==> src/rtl/riscv_mem_pkg.sv <==
// Shared definitions for the instruction/data memory arbiter.
// Contents: FSM state encoding, requester IDs, default memory latency and the
// width of the latency wait counter.
package riscv_mem_pkg;

    typedef enum logic [1:0] {
        IDLE  = 2'd0,
        ISSUE = 2'd1,
        WAIT  = 2'd2,
        RESP  = 2'd3
    } arb_state_e;

    localparam logic REQ_IF = 1'b0;
    localparam logic REQ_DM = 1'b1;

    localparam int unsigned MEM_LAT_DEFAULT = 1;

    // Wide enough for the largest legal MEM_LAT (7).
    localparam int unsigned LAT_CNT_W = 3;

endpackage

==> src/rtl/mem_arb_pick.sv <==
// Combinational grant selection between instruction fetch and data requests.
// Macro: MEM_ARB_RR_EN selects round-robin on conflicts; otherwise DM always wins.
// Ports:
//   if_req, dm_req  pending requests
//   last_gnt        requester granted most recently (only used with round-robin)
//   gnt_valid       at least one request is pending
//   gnt_id          winning requester (REQ_IF / REQ_DM)
module mem_arb_pick
    import riscv_mem_pkg::*;
(
    input  logic if_req,
    input  logic dm_req,
    input  logic last_gnt,
    output logic gnt_valid,
    output logic gnt_id
);

`ifdef MEM_ARB_RR_EN
    always_comb begin
        gnt_valid = if_req | dm_req;
        gnt_id    = REQ_IF;
        if (if_req && dm_req) begin
            // On a conflict favour whoever was not granted last time.
            gnt_id = (last_gnt == REQ_IF) ? REQ_DM : REQ_IF;
        end else if (dm_req) begin
            gnt_id = REQ_DM;
        end
    end
`else
    // Fixed priority has no use for the grant history.
    logic unused_last_gnt;
    assign unused_last_gnt = last_gnt;

    always_comb begin
        gnt_valid = if_req | dm_req;
        gnt_id    = REQ_IF;
        if (dm_req) begin
            gnt_id = REQ_DM;
        end
    end
`endif

endmodule

==> src/rtl/mem_arbiter.sv <==
// Arbiter sharing one single-port memory between instruction fetch (IF) and
// data load/store (DM). Accesses are serialised IDLE -> ISSUE -> WAIT -> RESP,
// with a fixed memory latency and a one-cycle ack to the winner.
// Macro: MEM_ARB_RR_EN enables round-robin arbitration (default: DM priority).
// Ports:
//   clk, rst                    clock, synchronous active-high reset
//   if_req/if_addr              IF read request
//   if_ack/if_rdata             IF completion pulse and read data
//   dm_req/dm_we/dm_addr/dm_wdata  DM request
//   dm_ack/dm_rdata             DM completion pulse and read data (0 on writes)
//   mem_rden/mem_wren/mem_addr/mem_d/mem_q  memory interface
//   busy                        high whenever the FSM is not in IDLE
module mem_arbiter
    import riscv_mem_pkg::*;
#(
    parameter int unsigned ADDRSIZE = 8,
    parameter int unsigned WORDSIZE = 64,
    parameter int unsigned MEM_LAT  = MEM_LAT_DEFAULT
) (
    input  logic                clk,
    input  logic                rst,
    input  logic                if_req,
    input  logic [ADDRSIZE-1:0] if_addr,
    output logic                if_ack,
    output logic [WORDSIZE-1:0] if_rdata,
    input  logic                dm_req,
    input  logic                dm_we,
    input  logic [ADDRSIZE-1:0] dm_addr,
    input  logic [WORDSIZE-1:0] dm_wdata,
    output logic                dm_ack,
    output logic [WORDSIZE-1:0] dm_rdata,
    output logic                mem_rden,
    output logic                mem_wren,
    output logic [ADDRSIZE-1:0] mem_addr,
    output logic [WORDSIZE-1:0] mem_d,
    input  logic [WORDSIZE-1:0] mem_q,
    output logic                busy
);

    localparam int unsigned CNT_LOAD = (MEM_LAT > 0) ? MEM_LAT - 1 : 0;

    arb_state_e           state;
    arb_state_e           state_nxt;
    logic [LAT_CNT_W-1:0] cnt;
    logic                 win_id;
    logic                 win_we;
    logic                 last_gnt;
    logic                 gnt_valid;
    logic                 gnt_id;
    logic                 grant;
    logic                 capture;
    logic                 rden_nxt;
    logic                 wren_nxt;
    logic                 if_ack_nxt;
    logic                 dm_ack_nxt;

    mem_arb_pick u_pick (
        .if_req    (if_req),
        .dm_req    (dm_req),
        .last_gnt  (last_gnt),
        .gnt_valid (gnt_valid),
        .gnt_id    (gnt_id)
    );

    // State register
    always_ff @(posedge clk) begin
        if (rst) begin
            state <= IDLE;
        end else begin
            state <= state_nxt;
        end
    end

    // Next-state logic
    always_comb begin
        state_nxt = state;
        case (state)
            IDLE:    if (gnt_valid) state_nxt = ISSUE;
            ISSUE:   state_nxt = (MEM_LAT == 0) ? RESP : WAIT;
            WAIT:    if (cnt == '0) state_nxt = RESP;
            RESP:    state_nxt = IDLE;
            default: state_nxt = IDLE;
        endcase
    end

    // Output logic: next values for the registered outputs
    always_comb begin
        grant      = (state == IDLE) && gnt_valid;
        capture    = ((state == ISSUE) && (MEM_LAT == 0)) ||
                     ((state == WAIT) && (cnt == '0));
        rden_nxt   = grant && !((gnt_id == REQ_DM) && dm_we);
        wren_nxt   = grant && (gnt_id == REQ_DM) && dm_we;
        if_ack_nxt = capture && (win_id == REQ_IF);
        dm_ack_nxt = capture && (win_id == REQ_DM);
    end

    // Datapath and registered outputs
    always_ff @(posedge clk) begin
        if (rst) begin
            cnt      <= '0;
            win_id   <= REQ_IF;
            win_we   <= 1'b0;
            mem_rden <= 1'b0;
            mem_wren <= 1'b0;
            mem_addr <= '0;
            mem_d    <= '0;
            if_ack   <= 1'b0;
            dm_ack   <= 1'b0;
            if_rdata <= '0;
            dm_rdata <= '0;
            busy     <= 1'b0;
        end else begin
            mem_rden <= rden_nxt;
            mem_wren <= wren_nxt;
            if_ack   <= if_ack_nxt;
            dm_ack   <= dm_ack_nxt;
            busy     <= (state_nxt != IDLE);

            if (grant) begin
                win_id   <= gnt_id;
                win_we   <= (gnt_id == REQ_DM) && dm_we;
                mem_addr <= (gnt_id == REQ_DM) ? dm_addr : if_addr;
                mem_d    <= ((gnt_id == REQ_DM) && dm_we) ? dm_wdata : '0;
            end

            // Counter is loaded leaving ISSUE and reaches zero on the capture edge.
            if (state == ISSUE) begin
                cnt <= LAT_CNT_W'(CNT_LOAD);
            end else if ((state == WAIT) && (cnt != '0)) begin
                cnt <= cnt - LAT_CNT_W'(1);
            end

            if (if_ack_nxt) begin
                if_rdata <= mem_q;
            end
            if (dm_ack_nxt) begin
                dm_rdata <= win_we ? '0 : mem_q;
            end
        end
    end

`ifdef MEM_ARB_RR_EN
    // Grant history for round-robin; reset value IF lets DM win the first conflict.
    always_ff @(posedge clk) begin
        if (rst) begin
            last_gnt <= REQ_IF;
        end else if (grant) begin
            last_gnt <= gnt_id;
        end
    end
`else
    assign last_gnt = REQ_IF;
`endif

endmodule

==> config.mk <==
export PLATFORM = ihp-sg13g2
export DESIGN_NAME = mem_arbiter
export DESIGN_NICKNAME = d
export VERILOG_FILES = /design/src/rtl/riscv_mem_pkg.sv /design/src/rtl/mem_arb_pick.sv /design/src/rtl/mem_arbiter.sv
export SDC_FILE = /design/constraint.sdc
export NUM_CORES = 1
export LEC_CHECK = 0
export BUFFER_PORTS_ARGS = -buffer_cell sg13g2_buf_2
export CORE_ASPECT_RATIO = 1.75
export CORE_UTILIZATION = 50
export DETAILED_ROUTE_END_ITERATION = 16
export PLACE_DENSITY = 0.76
export SLEW_MARGIN = 10
export SYNTH_ARGS = -nofsm -noshare
export SYNTH_HDL_FRONTEND = slang
export SYNTH_HIERARCHICAL = 1
export SYNTH_SLANG_ARGS = --single-unit
==> constraint.sdc <==
create_clock -name clk -period 2.85 [get_ports clk]
set_clock_uncertainty 0.15 [all_clocks]
set_input_delay 0.285 -clock clk [delete_from_list [all_inputs] [get_ports clk]]
set_output_delay 0.285 -clock clk [all_outputs]
set_load 0.005 [all_outputs]
==> results of run 1 <==
-- layer usage --
layer | routed length [um] | track usage | vias to the layer above
Metal1 | - | - | 4593
Metal2 | 22320 | 0.2578 | 3761
Metal3 | 18970 | 0.1629 | 96
Metal4 | 578 | 0.001099 | 0
Metal5 | 0 | 0 | -
-- worst paths after layout --
kind          startpoint      endpoint  slack (ps)  cells past startpoint
max reg2reg       cnt[1]  if_rdata[51]        1100                      5
max               cnt[1]  if_rdata[51]        1100                      5
min                dm_we      mem_rden          70                      3
min reg2reg  mem_addr[6]   mem_addr[6]         140                      2
-- worst max-delay path, cell delays in order, from the launching register on --
cell and delay [ps]:
dfrbpq_1 200, or2_1 150, nor4_2 360, buf_1 300
buf_1 260, mux2_1 210
-- report_power, final --
part / total (mW) / switching [mW] / internal, mW
clock network: 2.39 / 0.838 / 1.55
registers: 4.33 / 0.0620 / 4.27
logic: 0.816 / 0.420 / 0.397
-- area by class of cell --
type	instances	area share
Sequential cell	212	0.4159
Multi-Input combinational cell	584	0.2728
Timing Repair Buffer	478	0.1647
Tie cell	212	0.06162
Clock buffer	33	0.05559
Inverter	133	0.02899
Clock inverter	1	0.0004360
-- cell usage in the layout (no fill, tap or decap) --
cell type	instances
buf_8	5
nor2_1	68
nand3b_1	1
nand3_1	2
buf_16	28
a21oi_2	1
a21oi_1	13
a22oi_1	1
or2_1	4
inv_4	1
mux2_1	136
xnor2_1	1
dfrbpq_1	212
nor4_2	2
buf_2	354
nor3_1	83
nor2b_1	133
inv_1	133
and2_1	2
nand2_1	1
tiehi	212
nand4_1	1
nand2b_1	1
buf_1	124
a21o_1	65
nor4_1	66
o21ai_1	2
nand2b_2	1
-- sequential cells by signal (all words and copies together) (netlist names) --
| signal | count |
|---|---|
| dm_rdata | 64 |
| if_rdata | 64 |
| mem_d | 64 |
| mem_addr | 8 |
| cnt | 3 |
| state | 2 |
| busy | 1 |
| dm_ack | 1 |
| if_ack | 1 |
| mem_rden | 1 |
| mem_wren | 1 |
| win_id | 1 |
| win_we | 1 |
-- metrics by stage --
step | power (mW) | hold slack [ps]
after floorplan | 4.886 | 127.9
after global placement | 5.162 | 132.8
after detailed placement | 5.178 | 136.0
after CTS | 7.570 | 46.65
after global routing | 7.754 | 40.33
final | 7.537 | 70.46
==> impl_results.md, run 1 <==
- Status: completed
- Worst setup EP type: flop
- Post-synth design cell area: 18900 um2
- Avg Inst Size Synth: 18.48 um2
- Cell Pwr Density: approximately 300 nW/um2
- Tap Count: 0
- Clk sink count: 212
- Cts bufs inserted: 32
- Multi-input logic area: 6811 um2
- Initial antenna violation count: 0
- Dpl hpwl: 34810 um
- Leakage: 918.2 nW
- Post-CTS resize count: 0
- Share of post-route cells with drive strength above 1: 0.2371
- DRT Pass-1 Iters: 4
- Slew Limit Fails: 0
- Nets@finish: about 1800
- Crit path DAT: ~1800 ps
- Vias in the first global route: around 8900
- Cells after DPL: 1619
- Clk slew on worst S/H paths: 30 ps
- First-pass GRT wire length: 63080 um
- DR WL/cell: between 20 and 30 um
- Unrepaired setup endpoints after global routing: false
- Root Buffer: buf_8
- Placement Setup Slack: between 900 and 1000 ps
- CP startpoint kind: flop
- Fin cells: 1653
- Remaining Overflow, GRT: 0
- Hold buffers post-CTS: 0
- Die Area: 53180 um2
- Total wire length: 41870 um
- Max-fanout violation count: 0
- Post-CTS Setup Inserts: 0
- Peak VDD IR: around 8 mV
- Minimum clock period after layout: 1751 ps
- Core area: around 37000 um2
- Routability cong.: 0.6104
- Initial Util: 0.5099
- Cells after synthesis: 1023
- CTS tree: done
- Max clock buf depth: 3
- Cell row count: 67
- Area grow syn2layout: 32.09%
- Vias: 8450
- Layout Utilization: 0.6735
- Boundary Pins: 354
- Fmax: 571.1 MHz
- Final Setup Violations: 0
- Design Area, Final: between 20000 and 25000 um2
- I/O Buffers: 353
- Vias per inst: 5.112
- Min-Delay Path Class: in -> reg
- 1st-iter DRT viols: 420
- Slew HR: 0.8379
- Final hold vios: 0
- Die height: approximately 290 um
- CP required: 2880 ps
- Fin crit share: 0.6144
- Diode count: 0
- WS Path Type: reg -> reg
- Slew @ Worst Pin: just over 400 ps
- Final worst slack: about 1100 ps
- Clock latency on the worst-skew pair: 290 ps
- Largest fanout on the critical path: 8
- Synth warn: 4
- Area post-placement: 23570 um2
- Filler instances: 1781
- H-tree depth: 2
- Drt drc: 0
- Tot GR Track Use: 0.1028
- Antenna-violating nets left: 0
- Largest net degree at the start of global routing: 9
- Die W: 182.0 um
- Max-cap violations: 0
- Fin Setup TNS: 0 ps
- Reg area: 10390 um2
(Power assumes the default switching activity.)
==> inputs of run 2 (changes only) <==
clock period = 1.8 ns   (was 2.85 ns; I/O delays follow)
==> run 2 against run 1 <==
Compared with the run above: non-clock buffer count increased by 107; global-route usage increased by 1.1 points; die area unchanged; highest routed layer unchanged.
==> impl_results.md, run 2 (synthesis gave the netlist of run 1 again) <==
- Status: completed
- Final hold vios: 0 (unchanged)
- Sw power: 2.137 mW (+62%)
- Crit path capture: mem_d[46]
- Fin crit share: 0.8896
- Reg2reg start: state[1]
- Commonest non-fill, non-tap cells in the layout: buf_2 (367), dfrbpq_1 (212), tiehi (212)
- Initial Util: 0.5099 (unchanged)
- Clk slew on worst S/H paths: 30 ps (about the same)
- Slew Limit Fails: 0 (unchanged)
- Nets@finish: 1909 (+5.9%)
- Clock power share: 0.311 (-0.006)
- WS Path Type: in -> reg
- CP required: 1820 ps (-1060 ps)
- Largest registers: dm_rdata (64), if_rdata (64), mem_d (64)
- Reg2Reg Setup Slack: 250 ps (-850 ps)
- CP startpoint kind: input port
- Share of post-route cells with drive strength above 1: 0.2352 (-0.001917)
- Vias per inst: 5.269 (+3.1%)
- Clk sink count: 212 (unchanged)
- FF-to-FF path depth: 6 (+1)
- Die height: 292.2 um (unchanged)
- Switching Share: 0.1761 (+0.001104)
- Antenna-violating nets left: 0 (unchanged)
- Post-CTS resize count: 0 (unchanged)
- Die W: 182.0 um (unchanged)
- Cts bufs inserted: 32 (unchanged)
- Final worst slack: 198.7 ps (-900.2 ps)
- Metal3 WL: 20060 um (+5.8%)
- Initial antenna violation count: 0 (unchanged)
- Fmax: 624.5 MHz
- Largest fanout on the critical path: 8 (unchanged)
- Slew @ Worst Pin: 380.6 ps (-25.90 ps)
- Pint: 9.993 mW (+61%)
- I/O Buffers: 353 (unchanged)
- Area grow syn2layout: 41.77%
- Unrepaired setup endpoints after global routing: false
- Drt drc: 0 (unchanged)
- H-tree depth: 2 (unchanged)
- Diode count: 0 (unchanged)
- Commonest non-fill, non-tap cell in the layout: buf_2
- Tap Count: 0 (unchanged)
- Core area: 37080 um2 (unchanged)
- Fin cells: 1760 (+6.5%)
- Max clock buf depth: 3 (unchanged)
- Tot GR Track Use: 0.1136 (+0.01076)
- Placement Setup Slack: 321.2 ps (-666.0 ps)
- Cells after DPL: 1629 (+0.62%)
- DR WL/cell: 26.16 um (+3.3%)
- Cell Pwr Density: 452.6 nW/um2 (+50%)
- CTS tree: done
- Fin Setup TNS: 0 ps (unchanged)
- 1st-iter DRT viols: 641 (+53%)
- Combinational share of power: 0.123 (+0.015)
- Minimum clock period after layout: 1601 ps
- Slew HR: 0.8482 (+0.01033)
- Cell row count: 67 (unchanged)
- Dpl hpwl: 34620 um (-0.53%)
- Peak VDD IR: 7.034 mV (-11%)
- Crit path DAT: 1620 ps (-160 ps)
- Boundary Pins: 354 (unchanged)
- Vias: 9274 (+9.8%)
- Final Setup Violations: 0 (unchanged)
- Root Buffer: buf_8
- Min-Delay Path Class: in -> reg
- Largest net degree at the start of global routing: 9 (unchanged)
- DRT Pass-1 Iters: 4 (unchanged)
- Leakage: 865.1 nW (-5.8%)
- Clock latency on the worst-skew pair: 290 ps (about the same)
- Vias in the first global route: 9581 (+7.1%)
- Routability cong.: 0.6199 (+1.6%)
- Total wire length: 46040 um (+10%)
- Remaining Overflow, GRT: 0 (unchanged)
- Crit path from: dm_req
- Die Area: 53180 um2 (unchanged)
- Wire length on Metal2: 24250 um (+8.6%)
- FF-to-FF End: mem_d[41]
- Layout Utilization: 0.7228 (+0.04938)
- Worst setup EP type: flop
- Post-CTS Setup Inserts: 0 (unchanged)
- Detail Route Metal4 WL: 1733 um (+200%)
- Max-fanout violation count: 0 (unchanged)
- First-pass GRT wire length: 69490 um (+10%)
- Reg power frac: 0.566 (-0.009)
- Max-cap violations: 0 (unchanged)
[run 2: cell count changes in the layout (fill, tap and decap cells not counted), sizes merged]
cell | before | now
dlygate4sd3 | 0 | 97
buf | 511 | 521
[run 2: layout make-up]
class                           instances  area [um2]
Clock buffer                           33        1388
Clock inverter                          1       10.89
Fill cell                            1557       10280
Inverter                              133       723.9
Multi-Input combinational cell        584        6811
Sequential cell                       212       10390
Tie cell                              212        1539
Timing Repair Buffer                  585        5942
[run 2: what timing repair did]
item | 4_1_cts | 5_1_grt
endpoints found under the setup margin | 0 | 0
hold endpoints to repair | 108 | 0
hold buffers | 97 | 0
[run 2: worst min path at each step]
stage	start	endpoint	slack, ps	cells after the start
after global placement	mem_addr[5]	mem_addr[5]	130	2
after detailed placement	mem_addr[1]	mem_addr[1]	140	2
after global routing	mem_q[45]	dm_rdata[45]	7	4
after CTS	mem_q[2]	if_rdata[2]	0.9	4
final	mem_q[10]	if_rdata[10]	20	4
after floorplan	mem_addr[0]	mem_addr[0]	130	2
[run 2: worst max-delay path: stages]
cell	delay (ps)
dlygate4sd3_1	350
buf_2	110
or2_1	150
inv_1	160
buf_4	140
buf_2	130
buf_16	100
nor4_1	170
a21o_1	120
[run 2: per-stage QoR]
stage          total power [mW]  hold WS [ps]  cell area, um2
2_1_floorplan             7.736         127.9           20440
6_report                  12.13         16.72           26800
4_1_cts                   12.14        0.8961           26800
5_1_grt                   12.48         6.627           26800
3_5_place_dp              8.242         137.4           23820
3_3_place_gp              8.216         133.5           23820
[run 2: routing by layer]
| metal | vias to the layer above | part of all wire | global-route usage |
|---|---|---|---|
| Metal1 | 4799 | - | - |
| Metal3 | 256 | 0.44 | 0.1700 |
| Metal2 | 4219 | 0.53 | 0.2964 |
| Metal4 | 0 | 0.038 | 0.002452 |
| Metal5 | - | 0 | 0 |
[run 2: power groups by stage]
stage | sequential [mW] | combinational [mW] | clock, mW
floorplan | 6.89 | 0.847 | 0
global placement | 6.92 | 1.30 | 0
detailed placement | 6.92 | 1.32 | 0
CTS | 6.87 | 1.46 | 3.81
global route | 6.89 | 1.62 | 3.98
finish | 6.87 | 1.49 | 3.77
==> inputs of run 3 (changes only) <==
BUFFER_PORTS_ARGS = -buffer_cell sg13g2_buf_1   (was -buffer_cell sg13g2_buf_2)
CTS_BUF_LIST = sg13g2_buf_8   (was not set)
SKIP_CTS_REPAIR_TIMING = 1   (was not set)
==> run 3 against run 2 <==
Compared with the run above: die area unchanged; routed wire length is 3.9% lower; maximum frequency rose by 5.3%; critical path type unchanged; sequential power about the same; utilization decreased by 5.2 points; sequential share of layout area is 3.0 points higher; final area fell by 7.2%; first-iteration DRC count down 2.3%; flip-flop and latch count unchanged; combinational power shrank 11%; non-clock buffer count shrank 32; via count down 2.2%.
==> impl_results.md, run 3 (synthesis gave the netlist of run 1 again) <==
- Status: completed
- I/O Buffers: 353 (unchanged)
- Routability cong.: 0.6359 (+2.6%)
- Largest registers: dm_rdata (64), if_rdata (64), mem_d (64)
- Cts bufs inserted: 32 (unchanged)
- DR WL/cell: 25.61 um (-2.1%)
- Leakage: 914.9 nW (+5.8%)
- Largest fanout on the critical path: 8 (unchanged)
- Largest net degree at the start of global routing: 9 (unchanged)
- Pint: 8.742 mW (-13%)
- 1st-iter DRT viols: 626 (-2.3%)
- Cell family with most CP delay: buffers and inverters
- Slew HR: 0.8993 (+0.05106)
- Fmax: 657.4 MHz (+5.3%)
- Fin Setup TNS: 0 ps (unchanged)
- Clock power share: 0.233 (-0.078)
- Antenna-violating nets left: 0 (unchanged)
- DRT Pass-1 Iters: 5 (+1)
- Vias per inst: 5.248 (-0.40%)
- Slowest Stage Delay on Critical Path: 350 ps (about the same)
- Boundary Pins: 354 (unchanged)
- Dpl hpwl: 34460 um (-0.47%)
- Cell row count: 67 (unchanged)
- Filler instances: 1726 (+11%)
- Remaining Overflow, GRT: 0 (unchanged)
- Most frequent CP cell: buf_1
- Final Setup Violations: 0 (unchanged)
- Fin crit share: 0.8451 (-0.04444)
- Worst setup EP type: flop
- Commonest non-fill, non-tap cell in the layout: buf_1
- Area grow syn2layout: 31.55%
- CTS tree: done
- Vias in the first global route: 9101 (-5.0%)
- Tot GR Track Use: 0.1026 (-0.01102)
- WS Path Type: in -> reg
- Share of post-route cells with drive strength above 1: 0.03183 (-0.2034)
- Cell Pwr Density: 428.9 nW/um2 (-5.2%)
- Crit path DAT: 1520 ps (-100 ps)
- Clk slew on worst S/H paths: 30 ps (about the same)
- Slowest cell on the critical path: dlygate4sd3_1
- Diode count: 0 (unchanged)
- Buf/Inv on CP: 5 (-1)
- Root Buffer: buf_8
- Switching Share: 0.1803 (+0.004196)
- Peak VDD IR: 5.966 mV (-15%)
- Minimum clock period after layout: 1521 ps (-80.00 ps)
- Max-cap violations: 0 (unchanged)
- Combinational share of power: 0.125 (+0.002)
- Nets@finish: 1877 (-1.7%)
- Area post-placement: 23130 um2 (-2.9%)
- Die Area: 53180 um2 (unchanged)
- Slew Limit Fails: 0 (unchanged)
- Initial antenna violation count: 0 (unchanged)
- Slew @ Worst Pin: 252.5 ps (-128.0 ps)
- Vias: 9069 (-2.2%)
- Reg power frac: 0.642 (+0.076)
- Reg area: 10390 um2 (unchanged)
- Clk sink count: 212 (unchanged)
- Tap Count: 0 (unchanged)
- Max clock buf depth: 3 (unchanged)
- Commonest non-fill, non-tap cells in the layout: buf_1 (478), dfrbpq_1 (212), tiehi (212)
- Max-fanout violation count: 0 (unchanged)
- CP required: 1800 ps (-20 ps)
- Multi-input logic area: 6811 um2 (unchanged)
- Initial Util: 0.5099 (unchanged)
- Die height: 292.2 um (unchanged)
- Unrepaired setup endpoints after global routing: false
- Core area: 37080 um2 (unchanged)
- H-tree depth: 2 (unchanged)
- Clock latency on the worst-skew pair: 270 ps (-20 ps)
- Total wire length: 44250 um (-3.9%)
- Die W: 182.0 um (unchanged)
- Min-Delay Path Class: in -> reg
- Sw power: 1.923 mW (-10%)
- Drt drc: 0 (unchanged)
- Final hold vios: 0 (unchanged)
- Cell breakdown of the critical path: dlygate4sd3_1 > buf_1 > nand3b_1 > buf_1 > buf_1 > buf_1 > nor4_1 > a21o_1
- Design Area, Final: 24870 um2 (-7.2%)
- CP startpoint kind: input port
- First-pass GRT wire length: 63140 um (-9.1%)
## run 3: through the flow
| step | utilization | hold WS, ps | std cells | worst slack, ps | power, mW |
|---|---|---|---|---|---|
| 6_report | 0.6707 | 12.86 | 1728 | 278.7 | 10.67 |
| 5_1_grt | 0.6707 | -8.434 | 1728 | 196.2 | 11.02 |
| 4_1_cts | 0.6452 | -40.77 | 1670 | 291.4 | 10.61 |
| 3_5_place_dp | 0.6239 | 138.5 | 1636 | 228.3 | 8.140 |
| 3_3_place_gp | 0.6239 | 137.1 | 1636 | 257.2 | 8.115 |
| 2_1_floorplan | - | 127.9 | 1234 | 618.5 | 7.736 |
## run 3: area by class of cell
cell class / instances / area share
Inverter: 133 / 0.02911
Clock inverter: 1 / 0.0004378
Timing Repair Buffer: 553 / 0.1858
Multi-Input combinational cell: 584 / 0.2739
Sequential cell: 212 / 0.4176
Tie cell: 212 / 0.06187
Clock buffer: 33 / 0.03130
## run 3: routing by layer
| metal | global-route usage | wire length, um | vias up |
|---|---|---|---|
| Metal5 | 0.0005283 | 100 | - |
| Metal4 | 0.0004227 | 1699 | 13 |
| Metal3 | 0.1658 | 19600 | 277 |
| Metal2 | 0.2528 | 22850 | 4042 |
| Metal1 | - | - | 4737 |
## run 3: power groups by stage
stage | Sequential (mW) | Combinational, mW | Clock, mW
after floorplan | 6.89 | 0.847 | 0
after global placement | 6.91 | 1.20 | 0
after detailed placement | 6.92 | 1.22 | 0
after CTS | 6.85 | 1.23 | 2.53
after global routing | 6.87 | 1.46 | 2.69
final | 6.85 | 1.33 | 2.49
## run 3: worst reg2reg max path: cells and delay by family (launching register included)
| family | cells | stage delay [ps] |
|---|---|---|
| buffers and inverters | 3 | 470 |
| flip-flops | 1 | 210 |
| multiplexers | 1 | 220 |
| AND/OR/NAND/NOR | 2 | 320 |
## run 3: path summary, 6_finish.rpt
path | slack, ps | depth (start not counted) | to | start
hold / removal | 10 | 4 | mem_d[31] | dm_wdata[31]
setup / recovery | 280 | 8 | mem_d[60] | dm_we
hold reg to reg | 150 | 2 | mem_addr[0] | mem_addr[0]
setup reg to reg | 310 | 6 | dm_rdata[19] | cnt[0]
